**src/rtl/input_port_unit.sv**
```systemverilog
// Mesh router input port: flit FIFO on a req/ack link, XY route
// computation on head flits, allocator request and crossbar drive.
module input_port_unit #(
    parameter int ROUTER_X = 0,
    parameter int ROUTER_Y = 0,
    parameter int DEPTH    = 4
) (
    input  logic        clk,
    input  logic        rst,
    input  logic        req_in,
    input  logic [17:0] data_in,
    output logic        ack_in,
    output logic        req_port,
    output logic [2:0]  rout_port,
    input  logic        grant,
    output logic        req_out,
    output logic [17:0] data_out,
    input  logic        ack_out,
    output logic        proto_err
);

    localparam int AW = $clog2(DEPTH);
    localparam logic [1:0] RX = 2'(ROUTER_X);
    localparam logic [1:0] RY = 2'(ROUTER_Y);

    typedef enum logic [1:0] {IDLE, REQ, SEND} state_t;

    state_t        state;
    state_t        state_nxt;
    logic [17:0]   mem [DEPTH];
    logic [AW-1:0] rd_ptr;
    logic [AW-1:0] wr_ptr;
    logic [AW:0]   count;
    logic          full;
    logic          empty;
    logic          push;
    logic          pop;
    logic          err_set;
    logic          latch_route;
    logic [17:0]   head;
    logic [1:0]    dx;
    logic [1:0]    dy;
    logic [2:0]    route;

    assign full     = (count == (AW+1)'(DEPTH));
    assign empty    = (count == '0);
    assign head     = mem[rd_ptr];
    assign dx       = head[15:14];
    assign dy       = head[13:12];
    assign data_out = empty ? '0 : head;
    // ack_in high blocks the write so a held req_in is not captured twice
    assign push     = req_in && !full && !ack_in;
    assign req_port = (state != IDLE);

    always_comb begin
        route = 3'd0;
        if (dx > RX)
            route = 3'd3;
        else if (dx < RX)
            route = 3'd1;
        else if (dy > RY)
            route = 3'd4;
        else if (dy < RY)
            route = 3'd2;
    end

    always_comb begin
        state_nxt   = state;
        pop         = 1'b0;
        err_set     = 1'b0;
        latch_route = 1'b0;
        req_out     = 1'b0;
        case (state)
            IDLE: begin
                if (!empty) begin
                    if (head[16]) begin
                        state_nxt   = REQ;
                        latch_route = 1'b1;
                    end else begin
                        pop     = 1'b1;
                        err_set = 1'b1;
                    end
                end
            end
            REQ: begin
                if (grant)
                    state_nxt = SEND;
            end
            SEND: begin
                req_out = !empty && grant;
                pop     = req_out && ack_out;
                if (pop && head[17])
                    state_nxt = IDLE;
            end
            default: state_nxt = IDLE;
        endcase
    end

    always_ff @(posedge clk) begin
        if (push)
            mem[wr_ptr] <= data_in;
    end

    always_ff @(posedge clk) begin
        if (rst) begin
            state     <= IDLE;
            rd_ptr    <= '0;
            wr_ptr    <= '0;
            count     <= '0;
            ack_in    <= 1'b0;
            rout_port <= 3'd0;
            proto_err <= 1'b0;
        end else begin
            state  <= state_nxt;
            ack_in <= push;
            if (push)
                wr_ptr <= wr_ptr + AW'(1);
            if (pop)
                rd_ptr <= rd_ptr + AW'(1);
            case ({push, pop})
                2'b10:   count <= count + (AW+1)'(1);
                2'b01:   count <= count - (AW+1)'(1);
                default: count <= count;
            endcase
            if (latch_route)
                rout_port <= route;
            if (err_set)
                proto_err <= 1'b1;
        end
    end

endmodule
```
**config.mk**
```make
export PLATFORM = ihp-sg13g2
export DESIGN_NAME = input_port_unit
export DESIGN_NICKNAME = d
export VERILOG_FILES = /design/src/rtl/input_port_unit.sv
export SDC_FILE = /design/constraint.sdc
export NUM_CORES = 1
export LEC_CHECK = 0
export BUFFER_PORTS_ARGS = -buffer_cell sg13g2_buf_2
export CELL_PAD_IN_SITES_DETAIL_PLACEMENT = 1
export CELL_PAD_IN_SITES_GLOBAL_PLACEMENT = 1
export CORE_MARGIN = 30
export CORE_UTILIZATION = 50
export CTS_CLUSTER_SIZE = 5
export DETAILED_ROUTE_END_ITERATION = 10
export PLACE_DENSITY_LB_ADDON = 0.12
export SLEW_MARGIN = 0
export SYNTH_ARGS = -nofsm -noshare
export SYNTH_HDL_FRONTEND = slang
export SYNTH_SLANG_ARGS = --single-unit
export TNS_END_PERCENT = 5
```
**constraint.sdc**
```tcl
create_clock -name clk -period 1.3 [get_ports clk]
set_clock_uncertainty 0.05 [all_clocks]
set_input_delay 0.26 -clock clk [delete_from_list [all_inputs] [get_ports clk]]
set_output_delay 0.26 -clock clk [all_outputs]
set_load 0.02 [all_outputs]
```
## After elaboration in Yosys (flattened, before gate mapping)

Memories as Yosys holds them, arrays and structs flattened. A register that Yosys moved wholly into a read port is not among the register bits.
Index checks and enable logic that the tools add are counted.
Widths: inputs -> output; s select.

- Logic and storage cells: 57
- Input port bits: 23
- Register bits: 14
- Output and inout bits: 25
- Memories kept: 1
- RAM bits: 72

- $add $sub $neg: 4
- $lt $le $gt $ge: 2
- Equal/unequal tests: 9
- Reduce and logical (&&, ||, !) cells: 13
- Multiplexer cells: 21

Memory list:

| name | words | bits a word | read ports | clocked after Yosys merged registers in | write ports | line | text |
|---|---|---|---|---|---|---|---|
| mem | 4 | 18 | 1 | 1 | 1 | 30 | `logic [17:0] mem [DEPTH];` |

Operator list:

| operator | count |
|---|---|
| $mux 18 | 1 |
| $mux 2 | 6 |
| $mux 1 | 9 |
| $ne 2x2->1 const B | 4 |
| $mux 3 | 2 |
| $pmux 2 s3 | 1 |
| $pmux 3 s2 | 1 |
| $logic_and 1x1->1 | 5 |
| $add 2x1->2 const B | 2 |
| $eq 2x1->1 const B | 2 |
| $eq 2x2->1 const B | 2 |
| $gt 2x1->1 const B | 2 |
| $reduce_and 4->1 | 1 |
| $reduce_bool 2->1 | 2 |
| $add 3x1->3 const B | 1 |
| $eq 3x3->1 const B | 1 |
| $logic_not 1->1 | 3 |
| $logic_not 3->1 | 1 |
| $sub 3x1->3 const B | 1 |
| $logic_not 2->1 | 1 |
| $pmux 1 s2 | 1 |

## Depth between registers and ports, before layout

Gate-level depths: netlist (run 1).

- Word-level depth: 7
- Mapped depth: 7

## Worst setup path after synthesis (run 1)

Ideal clock, no wire load.

- Kind: register to output
- Start point: register with a tool-made name
- End point: output data_out[10]
- Data required time: 0.990 ns
- Arrival time: 0.846 ns
- Buffers on the path: 2
- Setup slack: 0.144 ns
- Stages on the path, launching flop included: 5
- Path through: dfrbpq_1 -> buf_8 -> buf_4 -> mux4_1 -> nor2b_1

RTL lines:

| what | line | text |
|---|---|---|
| to (decl) | 17 | `output logic [17:0] data_out,` |

==> results.toml, run 1 <==
[floorplanning]
dieHeight_um = 182.6
ios = 48
row_count = 32
core_sq_mm = 0.01475
dieWidth_um = 182.6
nWellTaps = 0
fp.dieArea_sq_mm = 0.03335
start_util = 0.5098

[yosys]
yosys.cell_count.top_type = "dfrbpq_1"
yosysWarnings = 1
syn_avg_cell_area_sq_um = 25.84
synth_seq_cells = 87
synth_compound_gate_area_share = 0.02001
synthMuxAreaShare = 0.2768
synth_comb_area_leader = "multiplexers"
syn_inst = 291
synthSimpleGateAreaFrac = 0.09073
synth-xor-area-share = 0.001931
synth_commonest_cells = "dfrbpq_1, mux2_1, nor2b_1"
ys_types = 34
yosysSeqAreaShare = 0.5669
synthTopCellsByArea = "dfrbpq_1, mux2_1, mux4_1, nor2b_1, mux2_2"
synth_top_cell_by_area = "dfrbpq_1"
post_synth_instance_area_sq_mm = 0.007519
synthFlopType = "dfrbpq_1"
netlist.area_leader.share = 0.5669

[layout]
multi_input_area_sq_mm = 0.002950
area_delta_synth_final_pct = 23.26
post-route-util = 0.6284
diodes = 0
seq_area_sq_mm = 0.004271
nFillCells = 859
drive_gt1_frac = 0.2335
final_area_sq_mm = 0.009268
final_nets = 487

[power_and_ir_drop]
leakagePower_uw = 0.3631
pwr-share-comb = 0.291
switching_share = 0.2241
p_seq_frac = 0.534
intPower_uw = 7252
powerDensity_mw_per_mm2 = 1009
ir_drop_v = 0.03108
p_switching_uw = 2095
clockPowerShare = 0.175

[worst_hold_path]
hold_end = "proto_err$_SDFFE_PP0P_"
whs_path_depth = 2
min_from = "rst"
hold_class = "in -> reg"

[clock_tree]
cts-root-buf = "buf_4"
htreeDepth = 4
tritoncts = "done"
clock_latency_ps = 330
clkTransAtPathRegs_ps = 30
cts-buffers-inserted = 17
ctsHoldBuffers = 0
clk_path_buf_depth = 2
clock-sinks = 87

[sta]
tightest_slew_ps = 188.2
relSlewSlack = 0.9250
hold_viol_final = 0
rsz0062_at_grt = "true"
setup_violations = 19
whs_ps = 66.56
timing.final.crit_share = 1.114
finalCriticalPeriod_ps = 1448
fanout_violations = 1
finalSetupTns_ps = -2176
clock.fmax_mhz = 690.7
setup_slack_ps = -147.9
slew_violations = 0

[detailed_routing]
wl_metal3_um = 5709
top_layer = "Metal5"
routedWlPerCell_um = 27.93
ant_nets = 0
vias = 2551
drc = 0
viasPerCell = 5.416
drt-metal2-wl_um = 7368
drtIter0Drc = 116
wl_um = 13160
metal4WireLength_um = 73
drt_pass1_iterations = 4

[worst_setup_path]
critPathKind = "reg -> out"
r2r-end = "count[1]$_SDFFE_PP0P_"
reg2reg_depth = 8
cp_max_fo = 8
critical_path_required_ps = 990
reg2reg_slack_ps = 60
endpoint_kind = "primary output"
arrival_ps = 1140
cp-start-kind = "flop"

[place]
port_buffers = 47
dp_hpwl_um = 9988
dpl_cell_area_sq_mm = 0.008580
gp_congestion = 0.4991

[flow_run]
drv_cap = 0

[grt]
antenna_found_initial = 0
grt_pass1_vias = 2947
grt_max_degree = 17
grt_usage = 0.05540
grt_first_pass_wirelength_um = 20740
grt_overflow = 0

[outcome]
violations = "fanout limit, setup timing"
outcome = "finished with violations"
==> layout make-up <==
type                            count  share of cell area
Inverter                            4            0.002349
Timing Repair Buffer               85              0.1028
Clock buffer                       17             0.04229
Clock inverter                      9            0.005286
Sequential cell                    87              0.4608
Tie cell                           87             0.06813
Multi-Input combinational cell    182              0.3183
==> layout by cell type (no fill, tap or decap), types with 4 or more instances in the layout <==
cell type  count
a21oi_1        9
buf_1         15
buf_2         54
buf_4          6
buf_8         26
dfrbpq_1      82
dfrbpq_2       5
inv_1         13
mux2_1        67
mux2_2         9
mux4_1        18
nand2_1        5
nand2b_1       6
nand3_1        7
nand3b_1       4
nor2_1         9
nor2b_1       19
tiehi         87
==> sequential cells by signal (all words and copies together), names as in the netlist, named ones only <==
signal / cells
proto_err: 1
ack_in: 1
wr_ptr: 2
state: 2
count: 3
rd_ptr: 2
mem: 72
rout_port: 2
==> layer usage <==
metal | track usage | vias up
Metal1 | - | 1411
Metal2 | 0.1390 | 1123
Metal5 | 0 | -
Metal4 | 0 | 2
Metal3 | 0.08809 | 15
==> through the flow <==
stage / setup WS (ps) / instances / power [uW]
5_1_grt: -200.9 / 471 / 9768
4_1_cts: -157.1 / 469 / 9356
3_5_place_dp: -26.00 / 437 / 7457
6_report: -147.9 / 471 / 9347
3_3_place_gp: -52.57 / 437 / 7401
2_1_floorplan: 144.1 / 377 / 6732
==> critical path, cell delays in order (launching register included) <==
cell and delay (ps):
dfrbpq_2 250, buf_16 120, mux4_1 240, nor2b_2 110
buf_8 80
==> power by group through the flow <==
stage | clock network, uW | logic [uW] | registers (uW)
global placement | 0 | 2410 | 4990
CTS | 1680 | 2680 | 5000
finish | 1640 | 2720 | 4990
global route | 1780 | 2930 | 5050
floorplan | 0 | 1820 | 4910
detailed placement | 0 | 2440 | 5020
==> worst max path at each step <==
stage                          startpoint           end  slack, ps  depth (start not counted)
floorplan                            flop  data_out[10]        140                          4
global placement    count[0]$_SDFFE_PP0P_   data_out[7]        -50                          4
detailed placement  count[0]$_SDFFE_PP0P_   data_out[3]        -30                          4
CTS                                  flop  data_out[17]       -160                          4
global route                         flop  data_out[17]       -200                          4
finish                               flop  data_out[17]       -150                          4
==> timing repair <==
action	in CTS	in global routing
resized for setup	21	7
setup buffers	6	2
endpoints found under the setup margin	19	28
pin swaps	1	2
==> cell families after synthesis <==
family | count (synthesis)
multiplexers | 94
AND/OR/NAND/NOR | 72
flip-flops | 87
XOR/XNOR | 1
AO/OA/AOI/OAI | 15
buffers and inverters | 21
other | 1
(Power assumes the default switching activity.)
==> run 2: changes to the inputs <==
--- a/config.mk
+++ b/config.mk
@@ -5,7 +5,7 @@
 export SDC_FILE = /design/constraint.sdc
 export NUM_CORES = 1
 export LEC_CHECK = 0
-export BUFFER_PORTS_ARGS = -buffer_cell sg13g2_buf_2
+export BUFFER_PORTS_ARGS = -buffer_cell sg13g2_buf_4
 export CELL_PAD_IN_SITES_DETAIL_PLACEMENT = 1
 export CELL_PAD_IN_SITES_GLOBAL_PLACEMENT = 1
 export CORE_MARGIN = 30
==> run 2 against run 1 <==
- cell count increased by 0.42%
- critical path type unchanged
- critical path depth unchanged
- the flow still finishes with violations (fanout limit, setup timing)
- fmax increased by 1.8%
- highest routed layer is now Metal4
==> results.toml, run 2 (synthesis gave the netlist of run 1 again) <==
[outcome]
outcome = "finished with violations"
violations = "fanout limit, setup timing"

[grt]
antenna_found_initial = 0
grt_pass1_vias = 2878
grt_first_pass_wirelength_um = 20200
grt_overflow = 0
grt_max_degree = 17
grt_usage = 0.05394

[worst_setup_path]
crit_chain = "buf_8 -> mux4_1 -> nor2b_2 -> buf_4"
cp_max_fo = 5
cp-start-kind = "flop"
cp_top_family = "flip-flops"
r2r-end = "count[2]$_SDFFE_PP0P_"
critPathKind = "reg -> out"
cp_slowest_cell = "dfrbpq_2"
reg2reg_slack_ps = 50
endpoint_kind = "primary output"
critical_path_required_ps = 990
reg2reg_depth = 7
crit_buf_inv = 2
critPathMaxStageDelay_ps = 250
arrival_ps = 1110

[layout]
final_common_cell = "tiehi"
largestRegisters = "mem (72), count (3)"
largest_reg_flops = 72
top_register = "mem"
final_cell_mix = "tiehi, dfrbpq_1, mux2_1, buf_4, buf_8"
post-route-util = 0.6485
area_delta_synth_final_pct = 27.20
diodes = 0
final_nets = 489
stdcell_count = 473
drive_gt1_frac = 0.2558

[floorplanning]
dieWidth_um = 182.6
dieHeight_um = 182.6
nWellTaps = 0
core_sq_mm = 0.01475
ios = 48
row_count = 32
fp.dieArea_sq_mm = 0.03335
start_util = 0.5098

[detailed_routing]
routedWlPerCell_um = 28.27
drc = 0
vias = 2592
ant_nets = 0
drt-metal2-wl_um = 7653
drtIter0Drc = 54
metal4WireLength_um = 29
wl_metal3_um = 5687
drt_pass1_iterations = 4
viasPerCell = 5.480
wl_um = 13370

[place]
pre_cts_slack_ps = -20.19
port_buffers = 47
gp_congestion = 0.5042
place_inst = 437
dp_hpwl_um = 10360

[flow_run]
drv_cap = 0

[worst_hold_path]
min_from = "rst"
hold_class = "in -> reg"
whs_path_depth = 2
hold_end = "proto_err$_SDFFE_PP0P_"

[sta]
setup_violations = 19
rsz0062_at_grt = "true"
timing.final.crit_share = 1.094
finalSetupTns_ps = -1979
finalCriticalPeriod_ps = 1423
tightest_slew_ps = 206.9
clock.fmax_mhz = 703.0
hold_viol_final = 0
slew_violations = 0
relSlewSlack = 0.9175
setup_slack_ps = -122.5
fanout_violations = 1

[clock_tree]
cts-root-buf = "buf_4"
cts-buffers-inserted = 17
clock-sinks = 87
clk_path_buf_depth = 2
htreeDepth = 4
clkTransAtPathRegs_ps = 30
ctsHoldBuffers = 0
clock_latency_ps = 330
tritoncts = "done"

[power_and_ir_drop]
p_seq_frac = 0.526
powerDensity_mw_per_mm2 = 990.9
intPower_uw = 7404
p_switching_uw = 2072
switching_share = 0.2186
leakagePower_uw = 0.3575
ir_drop_v = 0.01198
pwr-share-comb = 0.303
clockPowerShare = 0.171
run 2: cell count changes in the layout (fill, tap and decap cells not counted), sizes merged:
cell / previous run / this run
buf: 102 / 104
run 2: worst max-delay path by stage:
stage	start	to	cells after the start
after floorplan	flop	data_out[10]	4
after global placement	flop	data_out[7]	4
after detailed placement	flop	data_out[7]	4
after CTS	flop	data_out[0]	4
after global routing	flop	data_out[15]	4
final	flop	data_out[15]	4
run 2: power by group through the flow:
stage | Sequential [uW] | Combinational [uW] | Clock [uW]
after floorplan | 4910 | 1820 | 0
after global placement | 4990 | 2470 | 0
after detailed placement | 5020 | 2520 | 0
after CTS | 5000 | 2730 | 1660
after global routing | 5050 | 3060 | 1750
final | 4990 | 2870 | 1620
run 2: through the flow:
stage          power, uW  hold WS, ps  instance area, sq um
6_report            9477        40.49                  9564
5_1_grt             9864        10.06                  9564
4_1_cts             9388        30.69                  9449
3_5_place_dp        7532        249.0                  8851
3_3_place_gp        7459        237.6                  8851
2_1_floorplan       6732        248.6                  8143
run 2: worst reg2reg max path, delay by kind of cell (launching register included):
| kind | cells | stage delay, ps |
|---|---|---|
| simple gates | 3 | 410 |
| buf+inv | 3 | 340 |
| compound gates | 1 | 80 |
| flops | 1 | 250 |
run 2: area by class of cell:
type / count / area, sq um
clock buffers: 17 / 391.9
repair buffers: 87 / 1216
flip-flops and latches: 87 / 4271
inverters: 4 / 21.77
tie cells: 87 / 631.4
multi-input cells: 182 / 2983
fillers: 808 / 5184
clock inverters: 9 / 48.99
run 2: routing by layer:
| metal | GRT usage | up-vias | share of wire |
|---|---|---|---|
| Metal1 | - | 1411 | - |
| Metal2 | 0.1362 | 1167 | 0.57 |
| Metal3 | 0.08509 | 14 | 0.43 |
| Metal4 | 0 | 0 | 0.0022 |
| Metal5 | 0 | - | 0 |
run 2: repair_timing:
item	in CTS	in global routing
gates cloned	0	0
pin swaps	2	3
setup buffers	4	6
gates resized for setup	24	16
endpoints found under the setup margin	19	38
==> run 3: changes to the inputs <==
--- a/config.mk
+++ b/config.mk
@@ -8,9 +8,9 @@
 export BUFFER_PORTS_ARGS = -buffer_cell sg13g2_buf_4
 export CELL_PAD_IN_SITES_DETAIL_PLACEMENT = 1
 export CELL_PAD_IN_SITES_GLOBAL_PLACEMENT = 1
-export CORE_MARGIN = 30
+export CORE_MARGIN = 20
 export CORE_UTILIZATION = 50
-export CTS_CLUSTER_SIZE = 5
+export CTS_CLUSTER_SIZE = 7
 export DETAILED_ROUTE_END_ITERATION = 10
 export PLACE_DENSITY_LB_ADDON = 0.12
 export SLEW_MARGIN = 0
==> constraint.sdc (replaced) <==
create_clock -name clk -period 1.63 [get_ports clk]
set_clock_uncertainty 0.05 [all_clocks]
set_input_delay 0.326 -clock clk [delete_from_list [all_inputs] [get_ports clk]]
set_output_delay 0.326 -clock clk [all_outputs]
set_load 0.02 [all_outputs]
==> run 3 against run 2 <==
- the run ends with fanout limit unresolved
- highest routed layer unchanged
- critical endpoint is now data_out[7]
- setup slack improved by 190 ps
- clock-buffer cell count is the same
- register-to-register slack gained 240 ps
==> results.toml, run 3 (synthesis gave the netlist of run 1 again) <==
[sta]
clock.fmax_mhz = 639.5
rsz0062_at_grt = "false"
slew_violations = 0
fanout_violations = 1
whs_ps = 143.0
timing.final.crit_share = 0.9593
relSlewSlack = 0.8974
finalCriticalPeriod_ps = 1564
hold_viol_final = 0
tightest_slew_ps = 257.2
setup_violations = 0
finalSetupTns_ps = 0

[layout]
post-route-util = 0.6464
drive_gt1_frac = 0.2052
final_cell_mix = "tiehi, dfrbpq_1, mux2_1, buf_4"
final_nets = 474
final_common_cell = "tiehi"
area_delta_synth_final_pct = 23.31
largest_reg_flops = 72
top_register = "mem"
diodes = 0
nFillCells = 811
largestRegisters = "mem (72), count (3)"

[detailed_routing]
wl_um = 12940
drt-metal2-wl_um = 7401
viasPerCell = 5.635
vias = 2581
drt_pass1_iterations = 4
metal4WireLength_um = 76
drc = 0
wl_metal3_um = 5462
routedWlPerCell_um = 28.25
drtIter0Drc = 103
ant_nets = 0

[floorplanning]
dieHeight_um = 162.6
start_util = 0.5242
ios = 48
core_sq_mm = 0.01434
row_count = 31
fp.dieArea_sq_mm = 0.02645
nWellTaps = 0
dieWidth_um = 162.6

[worst_setup_path]
cp_max_fo = 7
endpoint_kind = "primary output"
cp_slowest_cell = "mux4_1"
rr_startpoint = "count[0]$_SDFFE_PP0P_"
crit_buf_inv = 3
critPathMaxStageDelay_ps = 250
crit_chain = "buf_8 -> buf_4 -> mux4_1 -> nor2b_1 -> buf_4"
r2r-end = "mem[3][9]$_DFFE_PP_"
critical_path_required_ps = 1250
reg2reg_depth = 5
crit_top_cell = "buf_4"
critPathKind = "reg -> out"
reg2reg_slack_ps = 290
arrival_ps = 1190
cp_top_family = "buffers and inverters"
cp-start-kind = "flop"

[outcome]
outcome = "finished with violations"
violations = "fanout limit"

[clock_tree]
clock-sinks = 87
cts-buffers-inserted = 17
clk_path_buf_depth = 2
htreeDepth = 4
ctsHoldBuffers = 0
cts-root-buf = "buf_4"
tritoncts = "done"
clkTransAtPathRegs_ps = 30
clock_latency_ps = 330

[grt]
grt_first_pass_wirelength_um = 20080
antenna_found_initial = 0
grt_pass1_vias = 2917
grt_overflow = 0
grt_max_degree = 17
grt_usage = 0.06840

[power_and_ir_drop]
pwr-share-comb = 0.288
p_switching_uw = 1644
switching_share = 0.2215
p_seq_frac = 0.535
ir_drop_v = 0.009981
powerDensity_mw_per_mm2 = 800.4
leakagePower_uw = 0.3424
clockPowerShare = 0.177
intPower_uw = 5776

[flow_run]
drv_cap = 0

[worst_hold_path]
hold_class = "in -> reg"
min_from = "data_in[5]"
whs_path_depth = 2
hold_end = "mem[3][5]$_DFFE_PP_"

[place]
dp_hpwl_um = 9804
gp_congestion = 0.4922
port_buffers = 47
==> run 3: changes by cell type in the layout (fill, tap and decap cells not counted), sizes merged <==
cell	change
buf	-15
==> run 3: final cells by class <==
type,count,area [sq um],area share
inverters,4,21.77,0.002348
clock inverters,9,48.99,0.005284
repair buffers,72,976.1,0.1053
flip-flops and latches,87,4266,0.4601
tie cells,87,631.4,0.06810
clock buffers,17,391.9,0.04227
multi-input cells,182,2936,0.3166
==> run 3: repair_timing <==
item / 4_1_cts / 5_1_grt
resized for setup: 9 / 9
gates cloned: 0 / 0
pin swaps: 0 / 1
setup buffers: 0 / 3
setup endpoints to repair: 17 / 18
==> run 3: through the flow <==
stage                     worst slack [ps]  power [uW]  std cells  cell area (sq um)
final                                66.31        7421        458               9272
after detailed placement             157.9        6011        429               8709
after CTS                          -0.3522        7373        455               9192
after floorplan                      408.1        5369        377               8143
after global placement               179.6        5951        429               8709
after global routing                 2.403        7745        458               9272
==> run 3: how the worst max path moves through the flow <==
| stage | slack, ps | from | cells after the start | to |
|---|---|---|---|---|
| 2_1_floorplan | 410 | flop | 4 | data_out[10] |
| 3_3_place_gp | 180 | req_in | 6 | mem[3][11]$_DFFE_PP_ |
| 3_5_place_dp | 160 | req_in | 6 | mem[3][11]$_DFFE_PP_ |
| 4_1_cts | -0.4 | flop | 4 | data_out[13] |
| 5_1_grt | 2 | flop | 5 | data_out[11] |
| 6_report | 70 | flop | 5 | data_out[7] |
==> run 3: power by group through the flow <==
stage	Sequential (uW)	Combinational, uW	Clock (uW)
3_5_place_dp	4000	2010	0
4_1_cts	3970	2060	1340
3_3_place_gp	3980	1970	0
2_1_floorplan	3920	1450	0
5_1_grt	4030	2300	1420
6_report	3970	2140	1310
==> run 3: metal layers <==
layer	vias to the layer above	share of wire	global-route usage
Metal2	1182	0.57	0.1753
Metal1	1381	-	-
Metal3	18	0.42	0.1064
Metal5	-	0	0
Metal4	0	0.0059	0
